File: config.mk
export PLATFORM = asap7
export DESIGN_NAME = sm_sync_merge_arb
export DESIGN_NICKNAME = d
export VERILOG_FILES = /design/src/rtl/sm_pkg.sv /design/src/rtl/sm_sat_counter.sv /design/src/rtl/sm_sync_merge_arb.sv
export SDC_FILE = /design/constraint.sdc
export NUM_CORES = 1
export LEC_CHECK = 0
export CAP_MARGIN = 20
export CORE_UTILIZATION = 59
export CORNER = TC
export CTS_BUF_LIST = BUFx8_ASAP7_75t_R
export DETAILED_ROUTE_END_ITERATION = 16
export DONT_BUFFER_PORTS = 1
export PLACE_DENSITY = 0.84
export SLEW_MARGIN = 20
export SYNTH_ARGS = -nofsm -noshare
export SYNTH_HDL_FRONTEND = slang
export SYNTH_SLANG_ARGS = --single-unit
File: constraint.sdc
# times in ps, capacitances in fF
create_clock -name clk -period 270 [get_ports clk]
set_input_delay 27 -clock clk [delete_from_list [all_inputs] [get_ports clk]]
set_output_delay 27 -clock clk [all_outputs]
set_load 10 [all_outputs]
File: src/rtl/sm_pkg.sv
// Shared types and field widths for the SB/FC1 -> TC0 merge arbiter.
//   NODE_W/GEN_W/OPR_W/WEN_W : token field widths
//   sm_tok_t                 : merged token as held in the output stage
//   arb_state_t              : arbiter priority state
//   SRC_SB/SRC_FC1           : encoding of src_o
package sm_pkg;
  localparam int NODE_W = 16;
  localparam int GEN_W  = 12;
  localparam int OPR_W  = 32;
  localparam int WEN_W  = 2;

  typedef struct packed {
    logic [NODE_W-1:0] node;
    logic [GEN_W-1:0]  gen;
    logic [OPR_W-1:0]  opr0;
    logic [OPR_W-1:0]  opr1;
    logic [WEN_W-1:0]  mem_wen;
  } sm_tok_t;

  typedef enum logic {PRI_FC1 = 1'b0, PRI_SB = 1'b1} arb_state_t;

  localparam logic SRC_SB  = 1'b0;
  localparam logic SRC_FC1 = 1'b1;
endpackage

File: src/rtl/sm_sat_counter.sv
// Saturating up-counter used for per-source accept statistics.
//   clk, rst : clock, async active-low reset
//   i_inc    : count one event this cycle
//   i_clr    : synchronous clear, takes precedence over i_inc
//   o_cnt    : current count, sticks at all-ones
module sm_sat_counter #(
  parameter int CNT_W = 16
) (
  input  logic             clk,
  input  logic             rst,
  input  logic             i_inc,
  input  logic             i_clr,
  output logic [CNT_W-1:0] o_cnt
);
  logic [CNT_W-1:0] r_cnt;

  always_ff @(posedge clk or negedge rst) begin
    if (!rst)                       r_cnt <= '0;
    else if (i_clr)                 r_cnt <= '0;
    else if (i_inc && (r_cnt != '1)) r_cnt <= r_cnt + CNT_W'(1);
  end

  assign o_cnt = r_cnt;
endmodule

File: src/rtl/sm_sync_merge_arb.sv
// Merges switch-buffer (SB) and IFIFO (FC1) tokens into one registered stream to TC0.
// FC1 normally has priority; after MAX_WAIT consecutive contention losses SB is promoted
// until it gets one token through. The output stage is a single valid/ready register.
//   clk, rst                 : clock, async active-low reset
//   en, cnt_clr              : grant enable, counter clear
//   sb_*  / *_sb_i           : SB token in, sb_ready = accepted this cycle
//   fc1_* / *_fc1_i          : FC1 token in, fc1_ready = accepted this cycle
//   o_valid/o_ready, *_o     : merged token out, src_o = origin (0 SB, 1 FC1)
//   pri_sb_o                 : arbiter currently favours SB
//   cnt_sb_o, cnt_fc1_o      : saturating accept counters
module sm_sync_merge_arb
  import sm_pkg::*;
#(
  parameter int MAX_WAIT = 4,
  parameter int CNT_W    = 16
) (
  input  logic              clk,
  input  logic              rst,
  input  logic              en,
  input  logic              cnt_clr,
  input  logic              sb_valid,
  output logic              sb_ready,
  input  logic [NODE_W-1:0] node_sb_i,
  input  logic [GEN_W-1:0]  gen_sb_i,
  input  logic [OPR_W-1:0]  opr_sb_i,
  input  logic [WEN_W-1:0]  mem_wen_sb_i,
  input  logic              fc1_valid,
  output logic              fc1_ready,
  input  logic [NODE_W-1:0] node_fc1_i,
  input  logic [GEN_W-1:0]  gen_fc1_i,
  input  logic [OPR_W-1:0]  opr0_fc1_i,
  input  logic [OPR_W-1:0]  opr1_fc1_i,
  input  logic [WEN_W-1:0]  mem_wen_fc1_i,
  output logic              o_valid,
  input  logic              o_ready,
  output logic [NODE_W-1:0] node_o,
  output logic [GEN_W-1:0]  gen_o,
  output logic [OPR_W-1:0]  opr0_o,
  output logic [OPR_W-1:0]  opr1_o,
  output logic [WEN_W-1:0]  mem_wen_o,
  output logic              src_o,
  output logic              pri_sb_o,
  output logic [CNT_W-1:0]  cnt_sb_o,
  output logic [CNT_W-1:0]  cnt_fc1_o
);
  localparam int WAIT_W = $clog2(MAX_WAIT + 1);

  arb_state_t        r_state, w_state_nxt;
  logic [WAIT_W-1:0] r_sb_wait, w_sb_wait_nxt;
  sm_tok_t           r_tok, w_tok_in;
  logic              r_valid, r_src;
  logic              w_load, w_sb_win, w_fc1_win, w_sb_acc, w_fc1_acc;

  // rst in the load term keeps the ready outputs low while reset is held.
  assign w_load    = rst & en & (~r_valid | o_ready);
  assign w_sb_win  = (r_state == PRI_SB) ? sb_valid : (sb_valid & ~fc1_valid);
  assign w_fc1_win = fc1_valid & ~w_sb_win;
  assign w_sb_acc  = w_load & w_sb_win;
  assign w_fc1_acc = w_load & w_fc1_win;
  assign sb_ready  = w_sb_acc;
  assign fc1_ready = w_fc1_acc;

  // Arbiter state. Everything frozen while en=0.
  always_comb begin
    w_state_nxt   = r_state;
    w_sb_wait_nxt = r_sb_wait;
    if (en) begin
      if (w_sb_acc || !sb_valid) begin
        w_sb_wait_nxt = '0;
        if (w_sb_acc) w_state_nxt = PRI_FC1;
      end else if ((r_state == PRI_FC1) && w_fc1_acc) begin
        // sb_valid is high here, so this FC1 grant is an SB contention loss
        w_sb_wait_nxt = r_sb_wait + WAIT_W'(1);
        if (w_sb_wait_nxt == WAIT_W'(MAX_WAIT)) w_state_nxt = PRI_SB;
      end
    end
  end

  always_ff @(posedge clk or negedge rst) begin
    if (!rst) begin
      r_state   <= PRI_FC1;
      r_sb_wait <= '0;
    end else begin
      r_state   <= w_state_nxt;
      r_sb_wait <= w_sb_wait_nxt;
    end
  end

  always_comb begin
    if (w_fc1_win)
      w_tok_in = '{node: node_fc1_i, gen: gen_fc1_i, opr0: opr0_fc1_i,
                   opr1: opr1_fc1_i, mem_wen: mem_wen_fc1_i};
    else
      w_tok_in = '{node: node_sb_i, gen: gen_sb_i, opr0: opr_sb_i,
                   opr1: '0, mem_wen: mem_wen_sb_i};
  end

  // Output stage: load on accept, otherwise drop valid once TC0 takes the token.
  // o_ready also drains a pending token while en=0.
  always_ff @(posedge clk or negedge rst) begin
    if (!rst) begin
      r_valid <= 1'b0;
      r_tok   <= '0;
      r_src   <= SRC_SB;
    end else if (w_sb_acc || w_fc1_acc) begin
      r_valid <= 1'b1;
      r_tok   <= w_tok_in;
      r_src   <= w_fc1_acc ? SRC_FC1 : SRC_SB;
    end else if (o_ready) begin
      r_valid <= 1'b0;
    end
  end

  assign o_valid   = r_valid;
  assign node_o    = r_tok.node;
  assign gen_o     = r_tok.gen;
  assign opr0_o    = r_tok.opr0;
  assign opr1_o    = r_tok.opr1;
  assign mem_wen_o = r_tok.mem_wen;
  assign src_o     = r_src;
  assign pri_sb_o  = (r_state == PRI_SB);

  sm_sat_counter #(.CNT_W(CNT_W)) u_cnt_sb (
    .clk(clk), .rst(rst), .i_inc(w_sb_acc), .i_clr(cnt_clr), .o_cnt(cnt_sb_o)
  );

  sm_sat_counter #(.CNT_W(CNT_W)) u_cnt_fc1 (
    .clk(clk), .rst(rst), .i_inc(w_fc1_acc), .i_clr(cnt_clr), .o_cnt(cnt_fc1_o)
  );
endmodule
File: asap7_excerpts/config.mk
# From asap7/config.mk (excerpt)
# The design's config.mk overrides what is set with ?=.
export DONT_USE_CELLS          = *x1p*_ASAP7* *xp*_ASAP7*
export DONT_USE_CELLS          += SDF* ICG*
export PLACE_DENSITY ?= 0.60
export MIN_ROUTING_LAYER       ?= M2
export MIN_CLK_ROUTING_LAYER   ?= M4
export MAX_ROUTING_LAYER       ?= M7
File: asap7_excerpts/tech.lef
# From asap7/lef/asap7_tech_1x_201209.lef (excerpt)
LAYER M1
  TYPE ROUTING ;
  DIRECTION VERTICAL ;
  PITCH 0.036 ;
  WIDTH 0.018 ;
END M1
LAYER M2
  TYPE ROUTING ;
  DIRECTION HORIZONTAL ;
  WIDTH 0.018 ;
  PITCH 0.045 0.036 ;
END M2
LAYER M3
  TYPE ROUTING ;
  DIRECTION VERTICAL ;
  PITCH 0.036 ;
  WIDTH 0.018 ;
END M3
LAYER M4
  TYPE ROUTING ;
  DIRECTION HORIZONTAL ;
  PITCH 0.048 ;
  WIDTH 0.024 ;
END M4
LAYER M5
  TYPE ROUTING ;
  DIRECTION VERTICAL ;
  PITCH 0.048 ;
  WIDTH 0.024 ;
END M5
LAYER M6
  TYPE ROUTING ;
  DIRECTION HORIZONTAL ;
  PITCH 0.064 ;
  WIDTH 0.032 ;
END M6
LAYER M7
  TYPE ROUTING ;
  DIRECTION VERTICAL ;
  PITCH 0.064 ;
  WIDTH 0.032 ;
  TYPE ROUTING ;
  DIRECTION VERTICAL ;
END M7
# From asap7/lef/asap7sc7p5t_28_R_1x_220121a.lef (excerpt)
SITE asap7sc7p5t
  CLASS CORE ;
  SIZE 0.054 BY 0.270 ;
END asap7sc7p5t
File: asap7_excerpts/setRC.tcl
# From asap7/setRC.tcl (excerpt)
# kohm/um and fF/um, for estimates until the routed wires are extracted.
set_layer_rc -layer M2 -resistance 4.62311E-02 -capacitance 1.84542E-01
set_layer_rc -layer M3 -resistance 3.63251E-02 -capacitance 1.53955E-01
set_layer_rc -layer M4 -resistance 2.03083E-02 -capacitance 1.89434E-01
set_layer_rc -layer M5 -resistance 1.93005E-02 -capacitance 1.71593E-01
set_layer_rc -layer M6 -resistance 1.18619E-02 -capacitance 1.76146E-01
set_layer_rc -layer M7 -resistance 1.25311E-02 -capacitance 1.47030E-01
set_wire_rc -signal -resistance 3.23151E-02 -capacitance 1.73323E-01
set_wire_rc -clock -resistance 5.13971E-02 -capacitance 1.44549E-01
File: asap7_excerpts/cells.lib
/* Excerpt of the cell library that the flow read, with its values unchanged. It holds, for a
   selection of cell families, the type with the most total area after synthesis of the first run.
   It also covers part of the worst setup path after synthesis of the first run. Delay tables are
   given for some arcs of that path. Of an arc's conditions, only those that set its delay on the
   path are kept. Further tables are examples, with their first few index points only. All files
   have the units and conditions of the first. Everything else is left out. */
/* asap7/lib/NLDM/asap7sc7p5t_INVBUF_RVT_TT_nldm_220122.lib.gz */
library (asap7sc7p5t_INVBUF_RVT_TT_nldm_211120) {
  delay_model : table_lookup;
  capacitive_load_unit (1,ff);
  leakage_power_unit : "1pW";
  time_unit : "1ps";
  voltage_unit : "1V";
  nom_temperature : 25;
  nom_voltage : 0.7;
  operating_conditions (PVT_0P7V_25C) {
    process : 1;
    temperature : 25;
    voltage : 0.7;
  }
  lu_table_template (delay_template_7x7_x1) {
    variable_1 : input_net_transition;
    variable_2 : total_output_net_capacitance;
  }
  power_lut_template (power_template_7x7_x1) {
    variable_1 : input_transition_time;
    variable_2 : total_output_net_capacitance;
  }
  cell (BUFx6f_ASAP7_75t_R) {
    area : 0.1458;
    pin (Y) {
      direction : output;
      function : "A";
      timing () {
        related_pin : "A";
        timing_sense : positive_unate;
        timing_type : combinational;
        cell_fall (delay_template_7x7_x1) {
          index_1 ("5, 10, 20, 40, 80, 160, 320");
          index_2 ("2.88, 5.76, 11.52, 23.04, 46.08, 92.16, 184.32");
          values ( \
            "15.8558, 18.1043, 21.8641, 28.5753, 41.4033, 66.7055, 117.228", \
            "17.6858, 19.9362, 23.7036, 30.4251, 43.2495, 68.5685, 119.083", \
            "21.2604, 23.4789, 27.2467, 33.9522, 46.7578, 72.028, 122.543", \
            "27.2737, 29.6023, 33.501, 40.2615, 53.0502, 78.4474, 128.971", \
            "35.5785, 38.1133, 42.1747, 49.1103, 61.9839, 87.2891, 137.748", \
            "46.8189, 49.6562, 54.0969, 61.3466, 74.2953, 99.6163, 150.213", \
            "62.2754, 65.5446, 70.569, 78.3292, 91.6669, 116.761, 167" \
          );
        }
      }
    }
    pin (A) {
      direction : input;
      capacitance : 1.20287;
    }
  }
  cell (INVx1_ASAP7_75t_R) {
    area : 0.04374;
    leakage_power () {
      value : 51.1588;
    }
    pin (Y) {
      direction : output;
      function : "!A";
      internal_power () {
        related_pin : "A";
        rise_power (power_template_7x7_x1) {
          index_1 ("5, 10, 20");
          index_2 ("0.72, 1.44, 2.88");
          values ( \
            "0.121576, 0.124757, 0.126906", \
            "0.116237, 0.119238, 0.120157", \
            "0.114365, 0.116262, 0.120033" \
          );
        }
      }
    }
    pin (A) {
      direction : input;
      capacitance : 0.619928;
    }
  }
}
/* asap7/lib/NLDM/asap7sc7p5t_OA_RVT_TT_nldm_211120.lib.gz */
library (asap7sc7p5t_OA_RVT_TT_nldm_211120) {
  lu_table_template (delay_template_7x7_x1) {
    variable_1 : input_net_transition;
    variable_2 : total_output_net_capacitance;
  }
  cell (OA211x2_ASAP7_75t_R) {
    area : 0.11664;
    leakage_power () {
      value : 158.446;
    }
    pin (Y) {
      direction : output;
      function : "(A1 * B * C) + (A2 * B * C)";
      timing () {
        related_pin : "C";
        timing_sense : positive_unate;
        timing_type : combinational;
        when : "(A1 * A2 * B)";
        cell_fall (delay_template_7x7_x1) {
          index_1 ("5, 10, 20, 40, 80, 160, 320");
          index_2 ("1.44, 2.88, 5.76, 11.52, 23.04, 46.08, 92.16");
          values ( \
            "37.0058, 41.0607, 47.5157, 58.1901, 77.7215, 115.512, 190.652", \
            "38.6479, 42.7264, 49.1665, 59.8445, 79.4002, 117.215, 192.336", \
            "42.104, 46.1781, 52.5883, 63.3702, 82.926, 120.724, 195.861", \
            "49.774, 53.8421, 60.2916, 71.0875, 90.6308, 128.458, 203.58", \
            "64.0913, 68.2256, 74.6866, 85.4773, 104.973, 142.811, 217.838", \
            "86.499, 91.0953, 98.195, 109.334, 129.061, 166.855, 241.953", \
            "118.42, 123.889, 131.769, 143.737, 163.894, 201.632, 276.585" \
          );
        }
      }
    }
    pin (A1) {
      direction : input;
      capacitance : 0.488092;
    }
    pin (A2) {
      direction : input;
      capacitance : 0.516908;
    }
    pin (B) {
      direction : input;
      capacitance : 0.393812;
    }
    pin (C) {
      direction : input;
      capacitance : 0.404454;
    }
  }
}
/* asap7/lib/NLDM/asap7sc7p5t_SEQ_RVT_TT_nldm_220123.lib */
library (asap7sc7p5t_SEQ_RVT_TT_nldm_220123) {
  power_lut_template (passive_power_template_7x1) {
    variable_1 : input_transition_time;
  }
  cell (DFFASRHQNx1_ASAP7_75t_R) {
    area : 0.37908;
    leakage_power () {
      value : 288.555;
    }
    pin (QN) {
      direction : output;
      function : "IQN";
    }
    pin (CLK) {
      direction : input;
      capacitance : 0.462899;
      internal_power () {
        when : "(!D * !RESETN * !SETN * !QN)";
        rise_power (passive_power_template_7x1) {
          index_1 ("5, 10");
          values ( \
            "0.267014, 0.264108" \
          );
        }
      }
    }
    pin (D) {
      direction : input;
      capacitance : 0.561679;
    }
    pin (RESETN) {
      direction : input;
      capacitance : 0.73979;
    }
    pin (SETN) {
      direction : input;
      capacitance : 1.07945;
    }
    ff (IQN,IQNN) {
      clear : "!SETN";
      clocked_on : "CLK";
      next_state : "!D";
      preset : "!RESETN";
    }
  }
}
/* asap7/lib/NLDM/asap7sc7p5t_SIMPLE_RVT_TT_nldm_211120.lib.gz */
library (asap7sc7p5t_SIMPLE_RVT_TT_nldm_211120) {
  lu_table_template (delay_template_7x7_x1) {
    variable_1 : input_net_transition;
    variable_2 : total_output_net_capacitance;
  }
  cell (AND2x2_ASAP7_75t_R) {
    area : 0.08748;
    pin (Y) {
      direction : output;
      function : "(A * B)";
      timing () {
        related_pin : "B";
        timing_sense : positive_unate;
        timing_type : combinational;
        cell_rise (delay_template_7x7_x1) {
          index_1 ("5, 10, 20, 40, 80, 160, 320");
          index_2 ("1.44, 2.88, 5.76, 11.52, 23.04, 46.08, 92.16");
          values ( \
            "19.3874, 22.9997, 29.2926, 41.028, 63.9819, 109.645, 200.823", \
            "21.042, 24.6474, 30.9179, 42.684, 65.5665, 111.298, 202.421", \
            "24.0901, 27.6689, 33.958, 45.7099, 68.6626, 114.338, 205.529", \
            "29.1856, 32.8519, 39.2134, 50.9233, 73.883, 119.549, 210.757", \
            "35.9253, 39.6315, 46.0417, 57.8838, 80.9535, 126.654, 217.862", \
            "44.7857, 48.6958, 55.1477, 66.9493, 90.0904, 136.087, 227.247", \
            "55.5272, 59.9823, 66.7524, 78.5316, 101.355, 147.208, 238.648" \
          );
        }
      }
    }
    pin (A) {
      direction : input;
      capacitance : 0.483326;
    }
    pin (B) {
      direction : input;
      capacitance : 0.526322;
    }
  }
}
The excerpt's cells in the synthesized netlist of the first run --
Cells by type:
- DFFASRHQNx1 | number 132, area of all instances 50.039 µm²
- INVx1 | number 199, area of all instances 8.704 µm²
- OA211x2 | number 73, area of all instances 8.515 µm²
- AND2x2 | number 13, area of all instances 1.137 µm²
- BUFx6f | number 3, area of all instances 0.437 µm²
- types not in the excerpt (24) | number 310, area of all instances 32.018 µm²
- total | number 730, area of all instances 100.850 µm²

Slew, load and delay along the worst setup path after synthesis of the first run --
Ideal clock, no wire load.
Start of the path: kind register -> register, clock arrival at the launching flip-flop 0.0 ps
Arc by arc:
- DFFASRHQNx1 | arc CLK to QN, edge in and out rise to fall, input slew 0.0 ps, load 2.20 fF, arc delay 61.2 ps, output arrival 61.2 ps
- OA211x2 | arc A1 to Y, edge in and out fall to fall, input slew 33.3 ps, load 1.20 fF, arc delay 37.9 ps, output arrival 99.1 ps
- BUFx6f | arc A to Y, edge in and out fall to fall, input slew 14.8 ps, load 9.51 fF, arc delay 24.1 ps, output arrival 123.2 ps
- NAND3x2 | arc B to Y, edge in and out fall to rise, input slew 15.5 ps, load 5.64 fF, arc delay 25.0 ps, output arrival 148.2 ps
- INVx2 | arc A to Y, edge in and out rise to fall, input slew 40.5 ps, load 11.32 fF, arc delay 34.5 ps, output arrival 182.7 ps
- OA211x2 | arc C to Y, edge in and out fall to fall, input slew 44.0 ps, load 1.41 fF, arc delay 51.1 ps, output arrival 233.8 ps
- XNOR2x2 | arc B to Y, edge in and out fall to rise, input slew 16.7 ps, load 0.53 fF, arc delay 29.7 ps, output arrival 263.5 ps
- AND2x2 | arc B to Y, edge in and out rise to rise, input slew 9.2 ps, load 0.56 fF, arc delay 18.6 ps, output arrival 282.1 ps
At the end point: data arrival time 282.1 ps, data required time 251.2 ps, path slack -30.8 ps

==> results.json, run 1 <==
{
  "outcome": "finished, violations left",
  "violations": "hold timing, setup timing",
  "place_congestion": 0.5934,
  "num_rows": 48,
  "htreeDepth": 4,
  "path_class": "flip-flop to flip-flop",
  "finish.instance_area_um2": 138.0,
  "wl_m4_um": 408,
  "r2r_start": "u_cnt_fc1.o_cnt[0]",
  "area_growth_pct": 36.88,
  "min_period_ps": 287.6,
  "synth-xor-area-share_pct": 1.590,
  "async_flop_share_pct": 100.0,
  "netlist_instances": 730,
  "cp.arrival_ps": 331,
  "leakagePower_nw": 108.4,
  "hold_path_depth": 1,
  "tightestPinTransition_ps": 165.3,
  "holdWs_ps": -41.90,
  "postSynthAreaPerCell_um2": 0.1382,
  "placed_area_um2": 116.5,
  "maxSlewHeadroom_pct": 48.33,
  "routedWlPerCell_um": 2.225,
  "die_h_um": 15.07,
  "cpMaxStageDelayCell": "DFFASRHQNx1",
  "grt_pass1_wl_um": 4225,
  "clockRootBuffer": "BUFx8",
  "drt-initial-drc-count": 246,
  "cts_tree": "done",
  "maxCapViolations": 0,
  "overflow": 0,
  "m2_length_um": 779,
  "boundaryPins": 294,
  "yosysTopAreaCellShare_pct": 49.62,
  "period_share_pct": 106.5,
  "start_util_pct": 59.79,
  "synth_comb_area_leader": "compound AO/OA/AOI/OAI gates",
  "ys_seq_area_share_pct": 49.62,
  "regToRegSetupSlack_ps": -18,
  "rsz0062_at_grt": "yes",
  "skew_ps": 4.259,
  "finalHoldViolCount": 7,
  "setup.worst_path.start_class": "flip-flop",
  "r2r_cells": 7,
  "yosysMostFrequentCell": "INVx1",
  "synth.area.top_cells": "DFFASRHQNx1 50%, INVx1 8.6%, OA211x2 8.4%",
  "setup_viol": 14,
  "wl_m3_um": 1428,
  "fin_nets": 1321,
  "rr_endpoint": "u_cnt_fc1.o_cnt[8]",
  "ant_nets": 0,
  "totalWireLength_um": 2819,
  "clock_latency_ps": 63,
  "ys_ff_latch": 132,
  "utilization_pct": 81.85,
  "slew_violations": 0,
  "crit_path_cell_trace": "OR5x1, OR4x1, BUFx6f, AND4x1, BUFx3, NOR2x1, OA21x2",
  "port_buffers": 0,
  "ir_drop_mv": 5.182,
  "instances_no_fill": 1267,
  "synth_fa_ha_area_share_pct": 0,
  "crit_end": "u_cnt_fc1.o_cnt[8]",
  "hold_class": "input pin to flip-flop",
  "yosys.area.top_type": "DFFASRHQNx1",
  "dp_slack_ps": -13.01,
  "diodes": 0,
  "layout-drive-gt1-share_pct": 39.71,
  "grt_start_max_net_pins": 133,
  "drtPass1Iterations": 4,
  "dp_hpwl_um": 1772,
  "setup_ws_ps": -17.57,
  "vias": 8781,
  "placed_cells": 1018,
  "synth_area_um2": 100.9,
  "track_usage_pct": 14.63,
  "cts_buffers": 17,
  "power_mw": 1.734,
  "max_stage_delay_ps": 62,
  "required_ps": 314,
  "crit_fanout": 8,
  "yosysWarnings": 1,
  "synth_compound_area_share_pct": 23.22,
  "clockBufferDepth": 2,
  "crit_start": "u_cnt_fc1.o_cnt[0]",
  "synth-main-ff-cell": "DFFASRHQNx1",
  "synth_cell_types": 29,
  "core_um2": 168.7,
  "synth_common_cells": "199 x INVx1, 132 x DFFASRHQNx1, 73 x OA211x2",
  "avgViaCountPerCell": 6.931,
  "fin_tns_setup_ps": -149.5,
  "die_x_um": 15.07,
  "cts.clk_slew.worst_paths_ps": 16,
  "cts_sinks": 132,
  "drc": 0,
  "max_freq_mhz": 3477,
  "grt_pass1_vias": 8300,
  "die_area_um2": 227.2,
  "p_per_area_nw_per_um2": 12560,
  "synth-simple-area-share_pct": 13.56,
  "crit_path_end_kind": "flip-flop"
}
==> sequential cells by signal, indices dropped and copies added (netlist names) <==
| signal | flops |
|---|---|
| u_cnt_sb.o_cnt | 16 |
| src_o | 1 |
| opr0_o | 32 |
| pri_sb_o | 1 |
| mem_wen_o | 2 |
| gen_o | 12 |
| o_valid | 1 |
| node_o | 16 |
| r_sb_wait | 3 |
| u_cnt_fc1.o_cnt | 16 |
| opr1_o | 32 |
==> layout make-up <==
type / instances / area, µm²
tie cells: 132 / 5.774
clock buffers: 21 / 3.674
inverters: 200 / 8.792
multi-input cells: 355 / 39.19
repair buffers: 320 / 26.86
fillers: 615 / 30.62
flip-flops and latches: 132 / 50.04
well taps: 96 / 2.799
clock inverters: 11 / 0.9185
==> power by group <==
group          switching [mW]  leakage, nW  internal [mW]  total, mW
Clock                   0.230         6.06          0.280      0.510
Sequential             0.0557         22.3          0.556      0.611
Combinational           0.464         80.0          0.148      0.613
Total                   0.750          108          0.984       1.73
==> placed cells by master, fill, tap and decap left out, types with 5 or more instances in the layout <==
cell type and instances:
AND2x2 12, AND3x1 9, AND4x1 5, AO21x1 12, AO22x1 34, AOI21x1 65
BUFx2 206, BUFx3 88, BUFx6f 20, BUFx8 22, DFFASRHQNx1 132, INVx1 199
NAND2x1 68, NOR2x1 11, OA211x2 73, OAI21x1 7, OR3x1 9, OR4x1 12
OR5x1 6, TIEHIx1 132, XNOR2x2 10
==> worst min-delay path by stage <==
stage,startpoint,end,slack (ps)
floorplan,rst,gen_o[0],6
global placement,rst,opr1_o[13],10
detailed placement,rst,opr1_o[12],9
CTS,cnt_clr,u_cnt_sb.o_cnt[15],-45
global route,cnt_clr,u_cnt_sb.o_cnt[15],-46
finish,cnt_clr,u_cnt_fc1.o_cnt[10],-42
==> kinds of logic (layout without fill, tap and decap cells) <==
| logic type | count (synthesis) | after routing |
|---|---|---|
| xor+xnor | 10 | 10 |
| other cells | 1 | 132 |
| flops | 132 | 132 |
| buf+inv | 242 | 552 |
| compound gates | 198 | 198 |
| simple gates | 147 | 147 |
==> layer usage <==
metal / GRT usage [%] / up-vias
M7: 0 / -
M6: 0 / 0
M5: 6.486 / 4
M4: 5.168 / 212
M3: 31.18 / 939
M2: 28.78 / 4551
M1: - / 3075
==> worst max-delay path: cells and delay by family, from the launching register on <==
family          cells  cell delay (ps)
buf+inv             2               45
simple gates        4              139
compound gates      1               21
flops               1               62
==> what timing repair did <==
| item | CTS | global route |
|---|---|---|
| pin swaps | 9 | 12 |
| hold buffers | 200 | 6 |
| setup buffers | 3 | 6 |
| gates cloned | 0 | 1 |
| endpoints found under the hold margin | 238 | 51 |
| endpoints found under the setup margin | 16 | 34 |
Power figures use the tool's default switching activity.
==> run 2: changes to the inputs <==
SETUP_SLACK_MARGIN = 30.0   (was unset)
==> results.json, run 2 (synthesis gave the netlist of run 1 again) <==
{
  "start_util_pct": 59.79,
  "crit_fanout": 9,
  "cts_sinks": 132,
  "routedWlPerCell_um": 2.655,
  "tightestPinTransition_ps": 227.4,
  "required_ps": 313,
  "fin_nets": 1354,
  "setup_ws_ps": -13.68,
  "placed_cells": 1004,
  "min_period_ps": 283.7,
  "grt_start_max_net_pins": 133,
  "finalHoldViolCount": 7,
  "setup.worst_path.start_class": "flip-flop",
  "p_per_area_nw_per_um2": 12050,
  "maxCapViolations": 0,
  "core_um2": 168.7,
  "dp_hpwl_um": 1701,
  "holdWs_ps": -41.72,
  "layout_common_cells": "199 x BUFx2, 193 x INVx1, 132 x DFFASRHQNx1, 132 x TIEHIx1, 87 x BUFx3",
  "max_freq_mhz": 3525,
  "port_buffers": 0,
  "drt-initial-drc-count": 281,
  "clockRootBuffer": "BUFx8",
  "seq_power_share_pct": 34.5,
  "cp.arrival_ps": 327,
  "crit_path_cell_trace": "OR5x1, OR4x1, BUFx6f, AND3x4, XNOR2x2, AND2x2",
  "place_congestion": 0.5755,
  "ant_nets": 0,
  "power_mw": 1.782,
  "cts_buffers": 17,
  "track_usage_pct": 17.61,
  "hp-start": "cnt_clr",
  "layout_commonest_cell": "BUFx2",
  "maxSlewHeadroom_pct": 28.93,
  "skew_ps": 4.652,
  "cpMaxStageDelayCell": "DFFASRHQNx1",
  "dp_slack_ps": -16.30,
  "overflow": 0,
  "combPwrFrac_pct": 37.4,
  "swShare_pct": 44.36,
  "htreeDepth": 4,
  "pwr-share-clk_pct": 28.1,
  "slew_violations": 0,
  "totalWireLength_um": 3449,
  "boundaryPins": 294,
  "num_rows": 48,
  "setup_viol": 47,
  "instances_no_fill": 1299,
  "area_growth_pct": 46.64,
  "diodes": 0,
  "crit_path_end_kind": "flip-flop",
  "grt_pass1_vias": 8905,
  "timing.critical_path.buf_inv": 1,
  "clock_latency_ps": 62,
  "period_share_pct": 105.1,
  "grt_pass1_wl_um": 4949,
  "crit_family": "simple AND/OR/NAND/NOR gates",
  "violations": "hold timing, setup timing",
  "path_class": "flip-flop to flip-flop",
  "vias": 9534,
  "outcome": "finished, violations left",
  "hold_class": "input pin to flip-flop",
  "clockBufferDepth": 2,
  "die_h_um": 15.07,
  "drtPass1Iterations": 4,
  "cts_tree": "done",
  "ir_drop_mv": 5.986,
  "drc": 0,
  "r2r_cells": 6,
  "max_stage_delay_ps": 63,
  "die_x_um": 15.07,
  "leakagePower_nw": 126.1,
  "cts.clk_slew.worst_paths_ps": 17,
  "layout-drive-gt1-share_pct": 47.30,
  "die_area_um2": 227.2,
  "rsz0062_at_grt": "yes",
  "crit_cells": 6,
  "crit_start": "u_cnt_fc1.o_cnt[3]",
  "p_sw_uw": 790.5,
  "avgViaCountPerCell": 7.339,
  "r2r_start": "u_cnt_fc1.o_cnt[3]",
  "hold_path_depth": 1,
  "intPower_uw": 991.5,
  "fin_tns_setup_ps": -146.3
}
==> run 2: cell types whose count changed in the layout (fill, tap and decap cells not counted), sizes merged <==
cell	previous run	this run
INV	211	212
OA21	4	5
BUF	341	371
==> run 2: path summary, 6_finish.rpt <==
check | slack, ps | end
hold reg to reg | 57 | opr0_o[21]
setup / recovery | -14 | u_cnt_fc1.o_cnt[5]
max in group asynchronous | 182 | r_sb_wait[2]
min in group asynchronous | 11 | opr1_o[1]
setup reg to reg | -14 | u_cnt_fc1.o_cnt[5]
hold / removal | -42 | u_cnt_sb.o_cnt[15]
==> run 2: timing repair <==
action	CTS	global route
pin swaps	78	45
endpoints found under the setup margin	128	136
hold buffers	199	2
setup buffers	25	9
endpoints found under the hold margin	238	12
cloned	26	3
==> run 2: layer usage <==
layer  GRT usage (%)  vias up  routed length, µm  part of all wire, %
M1                 -     3142                  -                    -
M2             34.19     4885                880                   26
M3             37.43     1257               1720                   50
M4             6.786      250                583                   17
M5             7.917        0                265                  7.7
M6                 0        0                  0                    0
M7                 0        -                  0                    0
==> run 2: worst reg2reg max path, stage delays in order (launching register included) <==
cell	delay (ps)
DFFASRHQNx1	63
OR5x1	59
OR4x1	43
BUFx6f	24
AND3x4	28
XNOR2x2	29
AND2x2	19
==> run 2: area by class of cell <==
cell class	instances	area, µm²
clock buffers	19	3.324
clock inverters	12	0.9914
fillers	511	20.78
inverters	200	8.894
multi-input cells	356	41.66
flip-flops and latches	132	50.04
well taps	96	2.799
tie cells	132	5.774
repair buffers	352	34.41
==> run 2: power by group through the flow <==
stage	sequential, mW	clock, mW	combinational, mW
floorplan	0.612	0	0.478
global placement	0.616	0	0.511
detailed placement	0.619	0	0.514
CTS	0.609	0.492	0.638
global route	0.617	0.513	0.679
finish	0.615	0.500	0.667
==> run 2: stage by stage <==
step / cell area [µm²] / utilization, %
3_3_place_gp: 115.4 / 68.44
4_1_cts: 145.4 / 86.20
5_1_grt: 147.9 / 87.68
2_1_floorplan: 108.3 / -
3_5_place_dp: 115.4 / 68.44
6_report: 147.9 / 87.68
